**config.mk**
```make
export PLATFORM = asap7
export DESIGN_NAME = mcycle_control
export DESIGN_NICKNAME = d
export VERILOG_FILES = /design/src/rtl/mcycle_control_pkg.sv /design/src/rtl/mcycle_decode.sv /design/src/rtl/mcycle_control.sv
export SDC_FILE = /design/constraint.sdc
export NUM_CORES = 1
export LEC_CHECK = 0
export BUFFER_PORTS_ARGS = -buffer_cell BUFx2_ASAP7_75t_R
export CELL_PAD_IN_SITES_DETAIL_PLACEMENT = 0
export CELL_PAD_IN_SITES_GLOBAL_PLACEMENT = 1
export CORE_MARGIN = 0.5
export CORE_UTILIZATION = 25
export CORNER = BC
export CTS_BUF_LIST = BUFx4_ASAP7_75t_R BUFx8_ASAP7_75t_R
export DETAILED_ROUTE_END_ITERATION = 10
export PLACE_DENSITY = 0.62
export SLEW_MARGIN = 20
export SYNTH_ARGS = -nofsm -noshare
export SYNTH_HDL_FRONTEND = slang
export SYNTH_SLANG_ARGS = --single-unit
```
**constraint.sdc**
```tcl
# times in ps, capacitances in fF
create_clock -name clk_i -period 650 [get_ports clk_i]
set_input_delay 0 -clock clk_i [delete_from_list [all_inputs] [get_ports clk_i]]
set_output_delay 0 -clock clk_i [all_outputs]
set_load 2 [all_outputs]
```
**src/rtl/mcycle_control_pkg.sv**
```systemverilog
// Shared types and instruction encodings for the multi-cycle controller.
// Opcodes/functions not listed here decode as NOPs.
package codes;

   typedef logic [5:0] opcode_t;
   typedef logic [5:0] func_t;

   typedef enum logic [1:0] {FETCH, EXEC1, EXEC2, HALTED} state_t;
   typedef enum logic {PC_SEL_INC, PC_SEL_TARGET} pc_sel_t;
   typedef enum logic [1:0] {WDATA_ALU, WDATA_RAM, WDATA_LINK} wdata_sel_t;
   typedef enum logic [1:0] {RT, RD, RA31} regfile_addr_sel_t;

   localparam opcode_t OP_SPECIAL = 6'h00;
   localparam opcode_t OP_REGIMM  = 6'h01;
   localparam opcode_t OP_J       = 6'h02;
   localparam opcode_t OP_JAL     = 6'h03;
   localparam opcode_t OP_BEQ     = 6'h04;
   localparam opcode_t OP_BNE     = 6'h05;
   localparam opcode_t OP_ADDIU   = 6'h09;
   localparam opcode_t OP_LW      = 6'h23;
   localparam opcode_t OP_SW      = 6'h2B;

   localparam func_t FN_JR   = 6'h08;
   localparam func_t FN_JALR = 6'h09;
   localparam func_t FN_ADDU = 6'h21;

   localparam logic [4:0] RT_BLTZ = 5'h00;
   localparam logic [4:0] RT_BGEZ = 5'h01;

endpackage

```
**src/rtl/mcycle_decode.sv**
```systemverilog
// Combinational output decode for the multi-cycle controller: enables and
// selects from state, IR fields, the delay-slot flag and memory stall.
module mcycle_decode
   import codes::*;
#(
   parameter bit WAITREQ_EN    = 1'b1,
   parameter bit DELAY_SLOT_EN = 1'b1
) (
   input  logic              reset_i,
   input  state_t            state_i,
   input  opcode_t           opcode_i,
   input  func_t             function_i,
   input  logic [4:0]        rt_i,
   input  logic              ram_waitrequest_i,
   input  logic              branch_cond_i,
   input  logic              delay_pending_i,
   output logic              stall_o,
   output logic              active_o,
   output logic              pc_write_en_o,
   output logic              ir_write_en_o,
   output logic              ram_read_en_o,
   output logic              ram_write_en_o,
   output logic              src_b_sel_o,
   output logic              ram_addr_sel_o,
   output logic              regfile_write_en_o,
   output logic              target_write_en_o,
   output pc_sel_t           pc_sel_o,
   output wdata_sel_t        regfile_writedata_sel_o,
   output regfile_addr_sel_t regfile_addr_3_sel_o
);

   logic isLw, isSw, ramAccess;

   always_comb begin
      isLw      = (opcode_i == OP_LW);
      isSw      = (opcode_i == OP_SW);
      ramAccess = (state_i == FETCH) || ((state_i == EXEC1) && isLw) ||
                  ((state_i == EXEC2) && isSw);
      stall_o   = WAITREQ_EN && ram_waitrequest_i && ramAccess;
      active_o  = (state_i != HALTED);
   end

   always_comb begin
      pc_write_en_o           = 1'b0;
      ir_write_en_o           = 1'b0;
      ram_read_en_o           = 1'b0;
      ram_write_en_o          = 1'b0;
      src_b_sel_o             = 1'b0;
      ram_addr_sel_o          = 1'b0;
      regfile_write_en_o      = 1'b0;
      target_write_en_o       = 1'b0;
      pc_sel_o                = PC_SEL_INC;
      regfile_writedata_sel_o = WDATA_ALU;
      regfile_addr_3_sel_o    = RT;
      case (state_i)
         FETCH: ram_read_en_o = 1'b1;
         EXEC1: begin
            ir_write_en_o = 1'b1;
            if (isLw) begin
               ram_read_en_o  = 1'b1;
               src_b_sel_o    = 1'b1;
               ram_addr_sel_o = 1'b1;
            end
         end
         EXEC2: begin
            pc_write_en_o = 1'b1;
            case (opcode_i)
               OP_LW: begin
                  regfile_write_en_o      = 1'b1;
                  regfile_writedata_sel_o = WDATA_RAM;
               end
               OP_SW: begin
                  ram_write_en_o = 1'b1;
                  src_b_sel_o    = 1'b1;
                  ram_addr_sel_o = 1'b1;
               end
               OP_ADDIU: begin
                  regfile_write_en_o = 1'b1;
                  src_b_sel_o        = 1'b1;
               end
               OP_SPECIAL: begin
                  case (function_i)
                     FN_ADDU: begin
                        regfile_write_en_o   = 1'b1;
                        regfile_addr_3_sel_o = RD;
                     end
                     FN_JR: target_write_en_o = 1'b1;
                     FN_JALR: begin
                        target_write_en_o       = 1'b1;
                        regfile_write_en_o      = 1'b1;
                        regfile_writedata_sel_o = WDATA_LINK;
                        regfile_addr_3_sel_o    = RD;
                     end
                     default: ;
                  endcase
               end
               OP_REGIMM: begin
                  if ((rt_i == RT_BLTZ) || (rt_i == RT_BGEZ))
                     target_write_en_o = branch_cond_i;
               end
               OP_BEQ, OP_BNE: target_write_en_o = branch_cond_i;
               OP_J: target_write_en_o = 1'b1;
               OP_JAL: begin
                  target_write_en_o       = 1'b1;
                  regfile_write_en_o      = 1'b1;
                  regfile_writedata_sel_o = WDATA_LINK;
                  regfile_addr_3_sel_o    = RA31;
               end
               default: ;
            endcase
            // With a delay slot the PC follows the older pending target, never this one
            if (DELAY_SLOT_EN) begin
               if (delay_pending_i) pc_sel_o = PC_SEL_TARGET;
            end else if (target_write_en_o) begin
               pc_sel_o = PC_SEL_TARGET;
            end
         end
         default: ;
      endcase
      if (stall_o || reset_i) begin
         pc_write_en_o      = 1'b0;
         ir_write_en_o      = 1'b0;
         ram_write_en_o     = 1'b0;
         regfile_write_en_o = 1'b0;
         target_write_en_o  = 1'b0;
      end
      if (reset_i) ram_read_en_o = 1'b0;
   end

endmodule

```
**src/rtl/mcycle_control.sv**
```systemverilog
// Multi-cycle CPU controller: state register, delay-slot flag and saturating
// retired-instruction counter around the combinational decode.
module mcycle_control
   import codes::*;
#(
   parameter bit          WAITREQ_EN    = 1'b1,
   parameter bit          DELAY_SLOT_EN = 1'b1,
   parameter int unsigned RETIRE_W      = 32
) (
   input  logic                clk_i,
   input  logic                reset_i,
   input  opcode_t             opcode_i,
   input  func_t               function_i,
   input  logic [4:0]          rt_i,
   input  logic                ram_waitrequest_i,
   input  logic                branch_cond_i,
   input  logic                pc_next_zero_i,
   output state_t              state_o,
   output logic                active_o,
   output logic                pc_write_en_o,
   output logic                ir_write_en_o,
   output logic                ram_read_en_o,
   output logic                ram_write_en_o,
   output logic                src_b_sel_o,
   output logic                ram_addr_sel_o,
   output logic                regfile_write_en_o,
   output logic                target_write_en_o,
   output pc_sel_t             pc_sel_o,
   output wdata_sel_t          regfile_writedata_sel_o,
   output regfile_addr_sel_t   regfile_addr_3_sel_o,
   output logic [RETIRE_W-1:0] retired_o
);

   state_t              state_q, state_d;
   logic                delay_pending_q, delay_pending_d;
   logic [RETIRE_W-1:0] retired_q, retired_d;
   logic                stall;

   mcycle_decode #(
      .WAITREQ_EN    (WAITREQ_EN),
      .DELAY_SLOT_EN (DELAY_SLOT_EN)
   ) u_decode (
      .reset_i                 (reset_i),
      .state_i                 (state_q),
      .opcode_i                (opcode_i),
      .function_i              (function_i),
      .rt_i                    (rt_i),
      .ram_waitrequest_i       (ram_waitrequest_i),
      .branch_cond_i           (branch_cond_i),
      .delay_pending_i         (delay_pending_q),
      .stall_o                 (stall),
      .active_o                (active_o),
      .pc_write_en_o           (pc_write_en_o),
      .ir_write_en_o           (ir_write_en_o),
      .ram_read_en_o           (ram_read_en_o),
      .ram_write_en_o          (ram_write_en_o),
      .src_b_sel_o             (src_b_sel_o),
      .ram_addr_sel_o          (ram_addr_sel_o),
      .regfile_write_en_o      (regfile_write_en_o),
      .target_write_en_o       (target_write_en_o),
      .pc_sel_o                (pc_sel_o),
      .regfile_writedata_sel_o (regfile_writedata_sel_o),
      .regfile_addr_3_sel_o    (regfile_addr_3_sel_o)
   );

   always_ff @(posedge clk_i or posedge reset_i) begin
      if (reset_i) begin
         state_q         <= FETCH;
         delay_pending_q <= 1'b0;
         retired_q       <= '0;
      end else begin
         state_q         <= state_d;
         delay_pending_q <= delay_pending_d;
         retired_q       <= retired_d;
      end
   end

   always_comb begin
      state_d         = state_q;
      delay_pending_d = delay_pending_q;
      retired_d       = retired_q;
      case (state_q)
         FETCH: if (!stall) state_d = EXEC1;
         EXEC1: if (!stall) state_d = EXEC2;
         EXEC2: begin
            if (!stall) begin
               state_d = (pc_write_en_o && pc_next_zero_i) ? HALTED : FETCH;
               // Each retiring instruction either consumes or re-arms the pending redirect
               delay_pending_d = DELAY_SLOT_EN && target_write_en_o;
               if (retired_q != {RETIRE_W{1'b1}}) retired_d = retired_q + RETIRE_W'(1);
            end
         end
         default: state_d = HALTED;
      endcase
   end

   assign state_o   = state_q;
   assign retired_o = retired_q;

endmodule
```
==> impl_results.md, run 1 <==
* Global-route wire length before repair at 1136 um
* CTS sink cnt at 35
* Maximum vdd drop at 0.001031 V
* Clock skew at 2.438 ps
* FMAX at 3643 MHz
* Pleak at 0.02284 uW
* Worst endpoint data arrival time at 304 ps
* Unique masters post-synth at 30
* DR iter-0 viols at 19
* # setup viols final at 0
* DRC at 0
* Max cap viols at 0
* Vias in the first global route at 2379
* Total GRT Usage at 5.780%
* Synth-to-Final Area Change at 29.55%
* Fin. max-slew vios at 0
* Fillers at 670
* Reg2Reg Depth at 5
* Root buffer cell: BUFx4
* Post-Layout Cell Count at 423
* Vias at 2436
* Avg Cell Area, Syn at 0.1430 um^2
* Worst slew pin tran at 94.24 ps
* Register area share after synthesis at 40.68%
* Reg2reg start: retired_o[16]
* CTS Buffer Depth at 2
* Die H at 12.42 um
* Rows at 42
* CTS tree: done
* WL M3 at 328 um
* Placed cell count at 407
* Core Region at 128.6 um^2
* Design internal power at 153.6 uW
* Synth area leaders: DFFASRHQNx1, OR4x1, XNOR2x1
* WL final at 695 um
* Combinational Power Share at 35.6%
* Routed length on M2 at 290 um
* Setup TNS at 0 ps
* Synthesized instance count at 228
* DR WL M4 at 63 um
* R2r endpoint: retired_o[7]
* CP max FO at 27
* Switching portion of total power at 36.95%
* Postcts setup bufs at 0
* Fin crit period at 274.5 ps
* Later-pin clock latency in the skew report at 41 ps
* Sequential cell area at 13.27 um^2
* Antenna diodes at 0
* Hold/Removal Path Class: in2async
* Share of cells above drive strength 1 at 37.17%
* Worst setup EP type: flip-flop
* RePlAce Congestion at 0.5370
* Remaining antenna violation count at 0
* Final Cycle Share at 42.23%
* Reg2Reg Setup Slack at 376 ps
* P_sw at 90.06 uW
* Yosys warnings at 1
* Die ar. at 154.3 um^2
* Pre-antenna DRT Iters at 3
* Cell area power density at 5768 nW/um^2
* Starting density of the core at 25.36%
* Multi-input logic area at 16.48 um^2
* Final hold violations at 0
* DR WL/cell at 1.643 um
* Post-DP HPWL at 522.2 um
* Buffers on Ports at 68
* Worst Path Required at 679 ps
* Crit path kind: reg2reg
* Vias per cell at 5.759
* Slew headroom at 70.55%
* Total gr overflow at 0
* I/O pin count at 70
* Worst-path clk slew at 16 ps
* Startpoint types: flip-flop
* CTS Buf Count at 5
* Sequential Power Share at 38.5%
* Die W at 12.42 um
* Largest net degree at the start of global routing at 38
* Htree depth at 2
* Synth Cell Area at 32.62 um^2
* #FFs+latches synth at 35
* Clock power frac at 25.9%
* Outcome: completed
* Nets at 360
* RSZ-0062 raised after global routing: no
* Share of the synthesized area in the top cell type at 40.68%
* Cell taking the most area after synthesis: DFFASRHQNx1
[final cells by class]
type	count	share of cell area (%)
multi-input combinational	140	38.99
sequential	35	31.40
timing repair buffer	77	13.32
tap	84	5.797
inverter	44	4.589
tie	35	3.623
clock buffer	8	2.277
[cell usage in the layout (no fill, tap or decap), types with 4 or more instances in the layout]
cell type and n:
BUFx2 76, INVx1 43, DFFASRHQNx1 35, TIEHIx1 35, OR4x1 22, OR3x1 14
XNOR2x1 12, OR5x1 11, XNOR2x2 11, AO21x1 9, NOR2x1 7, AND2x2 7
OAI21x1 6, BUFx4 6, OR2x2 5, OA211x2 5, AND3x1 5, OA21x2 4
AOI21x1 4
[through the flow]
stage          instance area (um^2)  hold slack [ps]  utilization [%]  setup slack [ps]  power (uW)
2_1_floorplan                 34.10            5.575                -             423.7       158.2
3_3_place_gp                  40.71            19.90            31.66             377.1       178.9
3_5_place_dp                  40.71            20.49            31.66             377.7       179.1
4_1_cts                       42.25            1.918            32.86             375.4       246.0
5_1_grt                       42.25            3.506            32.86             368.7       253.1
6_report                      42.25           0.4624            32.86             375.5       243.7
[layer usage]
metal	GRT usage, %	vias to the layer above	share of wire [%]
M4	2.634	21	9.1
M3	11.07	125	47
M5	1.242	0	1.9
M6	0	0	0
M7	0	-	0
M2	13.40	1343	42
M1	-	947	-
[state kept, by name, summed over array words and instances (netlist names)]
register / cells
retired_o: 32
state_o: 2
delay_pending_q: 1
[logic make-up (layout without fill, tap and decap cells)]
kind of cell	Yosys count	count (layout)	synth area share [%]
AO/OA/AOI/OAI	30	30	10.01
XOR/XNOR	23	23	11.85
buffers and inverters	52	129	8.672
flip-flops	35	35	40.68
other	1	35	0.1341
AND/OR/NAND/NOR	87	87	28.65
[worst max path at each step]
| stage | cells past startpoint | slack (ps) | start | endpoint |
|---|---|---|---|---|
| CTS | 5 | 375 | retired_o[16] | retired_o[6] |
| global placement | 5 | 377 | retired_o[16] | retired_o[7] |
| global route | 5 | 369 | retired_o[16] | retired_o[7] |
| detailed placement | 5 | 378 | retired_o[16] | retired_o[7] |
| floorplan | 6 | 424 | retired_o[3] | retired_o[20] |
| finish | 5 | 376 | retired_o[16] | retired_o[7] |
[power groups by stage]
stage               sequential, uW  combinational [uW]  clock (uW)
global route                  94.9                91.0        67.2
finish                        93.9                86.8        63.1
global placement              95.6                83.3           0
floorplan                     88.8                69.4           0
CTS                           93.8                87.3        64.9
detailed placement            95.7                83.4           0
[cell usage after synthesis]
| library cell | number |
|---|---|
| AND2x2 | 7 |
| AND3x1 | 5 |
| AND4x1 | 3 |
| AND5x2 | 1 |
| AO21x1 | 9 |
| AOI211x1 | 1 |
| AOI21x1 | 4 |
| BUFx2 | 3 |
| BUFx4f | 2 |
| BUFx6f | 3 |
| DFFASRHQNx1 | 35 |
| INVx1 | 43 |
| INVx2 | 1 |
| NAND2x1 | 3 |
| NOR2x1 | 7 |
| NOR3x1 | 2 |
| NOR3x2 | 3 |
| OA211x2 | 5 |
| OA21x2 | 4 |
| OAI21x1 | 6 |
| OAI22x1 | 1 |
| OR2x2 | 5 |
| OR3x1 | 14 |
| OR3x2 | 3 |
| OR3x4 | 1 |
| OR4x1 | 22 |
| OR5x1 | 11 |
| TIEHIx1 | 1 |
| XNOR2x1 | 12 |
| XNOR2x2 | 11 |
[critical path: stages, from the launching register on]
cell and delay, ps:
DFFASRHQNx1 60, OR3x1 46, OR5x1 49, NOR3x2 48, OR5x1 34, XNOR2x2 22
[what timing repair did]
action / CTS / global route
hold buffers: 8 / 0
endpoints found under the hold margin: 38 / 0
gates resized for setup: 0 / 0
Note: power is estimated with default switching activity, not from simulation.
==> run 2, diff against run 1 <==
==> constraint.sdc (replaced) <==
# times in ps, capacitances in fF
create_clock -name clk_i -period 260 [get_ports clk_i]
set_input_delay 0 -clock clk_i [delete_from_list [all_inputs] [get_ports clk_i]]
set_output_delay 0 -clock clk_i [all_outputs]
set_load 2 [all_outputs]
==> run 2 against run 1 <==
Critical path depth did not move. Worst setup slack got worse by 360 ps. Final area rose by 1.5%. Global-route usage barely moved. Routed wire length fell by 0.86%. Non-clock buffer count rose by 10. Die area did not move. Clock-buffer cell count fell by 3. Combinational power rose to 2.9 times the previous value. Power rose by 150%. Core utilization rose by 0.50 points. Clock power rose by 100%. Critical path type unchanged. Critical endpoint is now retired_o[25]. Largest cell class unchanged. Largest power group is now combinational cells.
==> impl_results.md, run 2 (same netlist as run 1, synthesis figures left out) <==
* Root buffer cell: BUFx4
* Outcome: completed
* Post-DP HPWL at 520.5 um (-0.33%)
* Die ar. at 154.3 um^2 (unchanged)
* Max cap viols at 0 (unchanged)
* Hold/Removal Path Class: in2reg
* Combinational Power Share at 41.9% (+6.3 points)
* DRC at 0 (unchanged)
* CP peak stage delay at 50 ps (-10 ps)
* Htree depth at 2 (unchanged)
* I/O pin count at 70 (unchanged)
* DR WL M4 at 70 um (+11%)
* CP max FO at 12 (-56%)
* Buffers on Ports at 68 (unchanged)
* Cell area power density at 13930 nW/um^2 (+140%)
* Maximum vdd drop at 0.002967 V (+190%)
* Antenna diodes at 0 (unchanged)
* Synth-to-Final Area Change at 31.52%
* Worst setup margin at 11.34 ps (-364.2 ps)
* Place WS at 16.93 ps (-360.7 ps)
* Final Cycle Share at 95.64% (+53 points)
* Worst-path clk slew at 19 ps (+3 ps)
* Starting density of the core at 25.36% (unchanged)
* Vias per cell at 5.790 (+0.54%)
* Global-route wire length before repair at 1155 um (+1.7%)
* WL final at 689 um (-0.86%)
* CTS Buffer Depth at 2 (unchanged)
* Vias in the first global route at 2490 (+4.7%)
* Largest net degree at the start of global routing at 36 (-5.3%)
* Die W at 12.42 um (unchanged)
* Commonest non-fill, non-tap cell in the layout: BUFx2
* Startpoint types: flip-flop
* CTS Buf Count at 5 (unchanged)
* Worst Path Required at 288 ps (-391 ps)
* Clock power frac at 21.7% (-4.2 points)
* DR iter-0 viols at 43 (+24)
* Critical path cell sequence: OR5x1 -> OR4x1 -> OR3x2 -> OR5x1 -> XNOR2x2
* Core Region at 128.6 um^2 (unchanged)
* Slowest cell on the critical path: DFFASRHQNx1
* Crit path kind: reg2reg
* Vias at 2507 (+2.9%)
* Remaining antenna violation count at 0 (unchanged)
* Pleak at 0.02361 uW (+3.4%)
* Buf+Inv Stages, Crit Path at 0 (unchanged)
* Rows at 42 (unchanged)
* Crit-path leading delay family: simple AND/OR/NAND/NOR gates
* Fin crit period at 248.7 ps (-25.82 ps)
* Resized cells post-CTS at 0 (unchanged)
* Total gr overflow at 0 (unchanged)
* Switching portion of total power at 39.58% (+2.6 points)
* Reg2Reg Depth at 5 (unchanged)
* RSZ-0062 raised after global routing: no
* Final hold violations at 0 (unchanged)
* Worst setup EP type: flip-flop
* Design internal power at 361.0 uW (+130%)
* P_sw at 236.5 uW (+160%)
* CP most frequent cell: OR5x1
* RePlAce Congestion at 0.5417 (+0.88%)
* Reg2Reg Setup Slack at 11 ps (-364 ps)
* Routed length on M2 at 288 um (-0.69%)
* Max reg flops at 32 (unchanged)
* Hold Startpoint: ram_waitrequest_i
* Die H at 12.42 um (unchanged)
* Pre-antenna DRT Iters at 2 (-1)
* Sequential Power Share at 36.5% (-2.0 points)
* Worst endpoint data arrival time at 277 ps (-27 ps)
* # setup viols final at 0 (unchanged)
* Nets at 370 (+2.8%)
* Fin. max-slew vios at 0 (unchanged)
* Setup TNS at 0 ps (unchanged)
* Most frequent cells in the layout: BUFx2, INVx1, DFFASRHQNx1, TIEHIx1, OR4x1
* R2r endpoint: retired_o[25]
* Clock skew at 3.403 ps (+0.9649 ps)
* Later-pin clock latency in the skew report at 43 ps (+2 ps)
* Reg2reg start: retired_o[4]
* Worst slew pin tran at 80.51 ps (-13.73 ps)
* Power Total at 597.6 uW (+150%)
* Hold Crit Depth at 5
* Total GRT Usage at 5.812% (+0.032 points)
* CTS sink cnt at 35 (unchanged)
* WL M3 at 317 um (-3.4%)
* FMAX at 4021 MHz (+10%)
* Fillers at 675 (+0.75%)
* DR WL/cell at 1.591 um (-3.2%)
* CTS tree: done
* Endpoint, Worst Hold: state_o[0]
* Share of cells above drive strength 1 at 38.97% (+1.8 points)
* CP Launch Point: retired_o[4]
* Slew headroom at 74.84% (+4.3 points)
==> run 2: changes by cell type in the layout (fill, tap and decap cells not counted), sizes merged <==
cell  change
BUF       +7
INV       +3
==> run 2: metrics by stage <==
stage | std cells | util, % | hold WS, ps | area (um^2)
floorplan | 262 | - | 5.575 | 34.10
global placement | 416 | 32.27 | 19.98 | 41.49
detailed placement | 416 | 32.27 | 20.62 | 41.49
CTS | 433 | 33.36 | 1.920 | 42.89
global route | 433 | 33.36 | 2.550 | 42.89
finish | 433 | 33.36 | 2.506 | 42.89
==> run 2: power by group through the flow <==
| stage | registers (uW) | clock network (uW) | logic [uW] |
|---|---|---|---|
| 6_report | 218 | 129 | 250 |
| 5_1_grt | 220 | 139 | 263 |
| 4_1_cts | 218 | 132 | 252 |
| 3_5_place_dp | 222 | 0 | 242 |
| 3_3_place_gp | 223 | 0 | 243 |
| 2_1_floorplan | 222 | 0 | 174 |
==> run 2: repair_timing <==
action | in CTS | in global routing
endpoints found under the hold margin | 38 | 0
setup buffers | 0 | 0
hold buffers | 9 | 0
==> run 2: layout make-up <==
cell class              instances  area [um^2]  area share (%)
flip-flops and latches         35        13.27           30.93
inverters                      44        1.939           4.521
clock buffers                   5       0.5103           1.190
repair buffers                 87        6.488           15.13
tie cells                      35        1.531           3.569
multi-input cells             140        16.48           38.41
clock inverters                 3       0.2333          0.5438
well taps                      84        2.449           5.710
==> run 2: per-layer routing <==
metal | vias to the layer above | track usage (%) | share of wire (%)
M7 | - | 0 | 0
M6 | 0 | 0 | 0
M5 | 0 | 1.380 | 1.9
M4 | 24 | 2.686 | 10
M3 | 155 | 10.83 | 46
M2 | 1364 | 13.69 | 42
M1 | 964 | - | -
==> run 2: worst max-delay path by stage <==
stage,endpoint,cells after the start
floorplan,retired_o[20],6
global placement,retired_o[17],5
detailed placement,retired_o[17],5
CTS,retired_o[17],5
global route,retired_o[25],5
finish,retired_o[25],5
==> run 2: worst register-to-register path, stage by stage, from the launching register on <==
cell and delay, ps:
DFFASRHQNx1 50, OR5x1 46, OR4x1 36, OR3x2 40, OR5x1 40, XNOR2x2 21
==> run 3, diff against run 2 <==
--- a/config.mk
+++ b/config.mk
@@ -5,6 +5,7 @@
 export SDC_FILE = /design/constraint.sdc
 export NUM_CORES = 1
 export LEC_CHECK = 0
+export ABC_AREA = 1
 export BUFFER_PORTS_ARGS = -buffer_cell BUFx2_ASAP7_75t_R
 export CELL_PAD_IN_SITES_DETAIL_PLACEMENT = 0
 export CELL_PAD_IN_SITES_GLOBAL_PLACEMENT = 1
@@ -13,7 +14,7 @@
 export CORNER = BC
 export CTS_BUF_LIST = BUFx4_ASAP7_75t_R BUFx8_ASAP7_75t_R
 export DETAILED_ROUTE_END_ITERATION = 10
-export PLACE_DENSITY = 0.62
+export PLACE_DENSITY = 0.61
 export SLEW_MARGIN = 20
 export SYNTH_ARGS = -nofsm -noshare
 export SYNTH_HDL_FRONTEND = slang
==> run 3 against run 2 <==
Combinational power grew to 2.7 times the previous value. Critical path depth is 4 higher. Via count is 18% higher. Area after synthesis is 25% higher. Critical path type unchanged. Clock power is 5% lower. Clock-buffer cell count is 1 higher. Cell count is 24% higher. Final area is 21% higher. Worst setup slack worse by 5.2 ps. Largest power group unchanged.
==> impl_results.md, run 3 <==
* Max cap viols at 0 (unchanged)
* Resized cells post-CTS at 0 (unchanged)
* DR WL/cell at 1.438 um (-9.7%)
* Final hold violations at 0 (unchanged)
* Synthesized instance count at 318 (+39%)
* Avg Cell Area, Syn at 0.1281 um^2 (-10%)
* Post-synth top cells: INVx1, NAND2x1, NOR2x1
* Fin. max-slew vios at 0 (unchanged)
* DR iter-0 viols at 43 (unchanged)
* Commonest non-fill, non-tap cell in the layout: BUFx2
* Worst endpoint data arrival time at 282 ps (+5 ps)
* Clock skew at 2.949 ps (-0.4532 ps)
* CTS Buf Count at 5 (unchanged)
* Crit path kind: reg2reg
* Sequential cell area at 13.27 um^2 (unchanged)
* FMAX at 3940 MHz (-2.0%)
* CTS sink cnt at 35 (unchanged)
* Die H at 13.77 um (+11%)
* Reg2Reg Depth at 9 (+4)
* Most common cell in the netlist: INVx1
* Vias at 2946 (+18%)
* Global-route wire length before repair at 1307 um (+13%)
* Hold/Removal Path Class: in2reg
* Asr flop ratio synth at 100.0% (unchanged)
* Yosys warnings at 1 (unchanged)
* Final Cycle Share at 97.63% (+2.0 points)
* #FFs+latches synth at 35 (unchanged)
* Die ar. at 189.5 um^2 (+23%)
* Worst Path Required at 288 ps (about the same)
* Worst-path clk slew at 16 ps (-3 ps)
* Fin crit period at 253.8 ps (+5.169 ps)
* Synth area leaders: DFFASRHQNx1, XOR2x2, NAND2x1
* Buffers on Ports at 68 (unchanged)
* Antenna diodes at 0 (unchanged)
* Nets at 466 (+26%)
* Cell taking the most area after synthesis: DFFASRHQNx1
* Hold Crit Depth at 5 (unchanged)
* RePlAce Congestion at 0.5378 (-0.72%)
* Most frequent cells in the layout: BUFx2, INVx1, NAND2x1, NOR2x1
* Synth Cell Area at 40.75 um^2 (+25%)
* Later-pin clock latency in the skew report at 41 ps (about the same)
* Multi-input logic area at 23.84 um^2 (+45%)
* Worst slew pin tran at 81.03 ps (+0.5181 ps)
* I/O pin count at 70 (unchanged)
* Share of cells above drive strength 1 at 34.99% (-4.0 points)
* Unique masters post-synth at 30 (unchanged)
* Setup TNS at 0 ps (unchanged)
* Total gr overflow at 0 (unchanged)
* Fillers at 799 (+18%)
* Core Region at 161.0 um^2 (+25%)
* Register area share after synthesis at 32.56% (-8.1 points)
* Synth-to-Final Area Change at 27.80%
* Post-DP HPWL at 618.8 um (+19%)
* Rows at 47 (+12%)
* Vias in the first global route at 2874 (+15%)
* Fin area at 52.08 um^2 (+21%)
* # setup viols final at 0 (unchanged)
* Worst setup EP type: flip-flop
* Slew headroom at 74.68% (-0.16 points)
* DP Area at 50.74 um^2 (+22%)
* Startpoint types: flip-flop
* Die W at 13.77 um (+11%)
* Max reg flops at 32 (unchanged)
* CP max FO at 31 (+19)
* Ys flop type: DFFASRHQNx1
* Cell area power density at 21390 nW/um^2 (+54%)
* Pre-antenna DRT Iters at 2 (unchanged)
* Share of the synthesized area in the top cell type at 32.56% (-8.1 points)
* CTS tree: done
* Htree depth at 2 (unchanged)
* DRC at 0 (unchanged)
* Remaining antenna violation count at 0 (unchanged)
* Vias per cell at 5.486 (-5.2%)
* Starting density of the core at 25.31% (-0.057 points)
* Outcome: completed
* Root buffer cell: BUFx4
* Maximum vdd drop at 0.003667 V (+24%)
* Largest net degree at the start of global routing at 37 (+2.8%)
* Hold Slack at 1.229 ps (-1.277 ps)
* RSZ-0062 raised after global routing: no
* CTS Buffer Depth at 2 (unchanged)
* WL final at 772 um (+12%)
* Total GRT Usage at 5.242% (-0.57 points)
* Pleak at 0.02799 uW (+19%)
## run 3: worst max-delay path, stage by stage (launching register included)
cell and delay (ps):
DFFASRHQNx1 49, NOR2x1 23, NAND2x2 22, NOR3x2 18, NAND3x1 22, NOR3x1 20, AOI21x1 20, BUFx6f 27
NAND2x1 14, OAI21x1 7
## run 3: routing by layer
metal / global-route usage [%] / vias up / part of all wire, % / wire length (um)
M1: - / 1204 / - / -
M2: 12.13 / 1588 / 43 / 331
M3: 10.02 / 123 / 47 / 360
M4: 2.075 / 31 / 7.6 / 59
M5: 1.383 / 0 / 2.6 / 20
M6: 0 / 0 / 0 / 0
M7: 0 / - / 0 / 0
## run 3: stage by stage
step	setup slack, ps	total power, uW	util (%)	cells
2_1_floorplan	31.93	831.0	-	352
4_1_cts	13.34	1126	32.34	537
3_3_place_gp	16.08	991.6	31.51	521
3_5_place_dp	15.48	996.6	31.51	521
5_1_grt	1.125	1163	32.34	537
6_report	6.166	1114	32.34	537
## run 3: cells by family (layout without fill, tap and decap cells)
logic type / after synthesis / after routing / share of synthesized area (%)
flip-flops: 35 / 35 / 32.56
AND/OR/NAND/NOR: 139 / 139 / 33.52
buffers and inverters: 66 / 157 / 8.837
AO/OA/AOI/OAI: 48 / 48 / 13.56
other: 1 / 35 / 0.1073
XOR/XNOR: 29 / 29 / 11.41
## run 3: cell type report
cell class / instances / area share (%)
Tie cell: 35 / 2.940
Tap cell: 94 / 5.263
Clock buffer: 6 / 1.176
Inverter: 56 / 4.815
Timing Repair Buffer: 95 / 14.56
Sequential cell: 35 / 25.48
Multi-Input combinational cell: 216 / 45.77
## run 3: worst paths after layout
kind,slack (ps),startpoint,end
min reg2reg,41,retired_o[8],retired_o[8]
max,6,retired_o[0],retired_o[9]
min,1,pc_next_zero_i,state_o[1]
max in group asynchronous,231,reset_i,retired_o[23]
min in group asynchronous,6,reset_i,state_o[0]
max reg2reg,6,retired_o[0],retired_o[9]
## run 3: report_power, final
part / total, uW / internal, uW / switching (uW)
logic: 665 / 300 / 365
registers: 327 / 249 / 78.4
clock network: 122 / 55.3 / 66.6
## run 3: what timing repair did
item,in CTS,in global routing
hold buffers,10,0
endpoints found under the hold margin,34,0
setup buffers,0,0
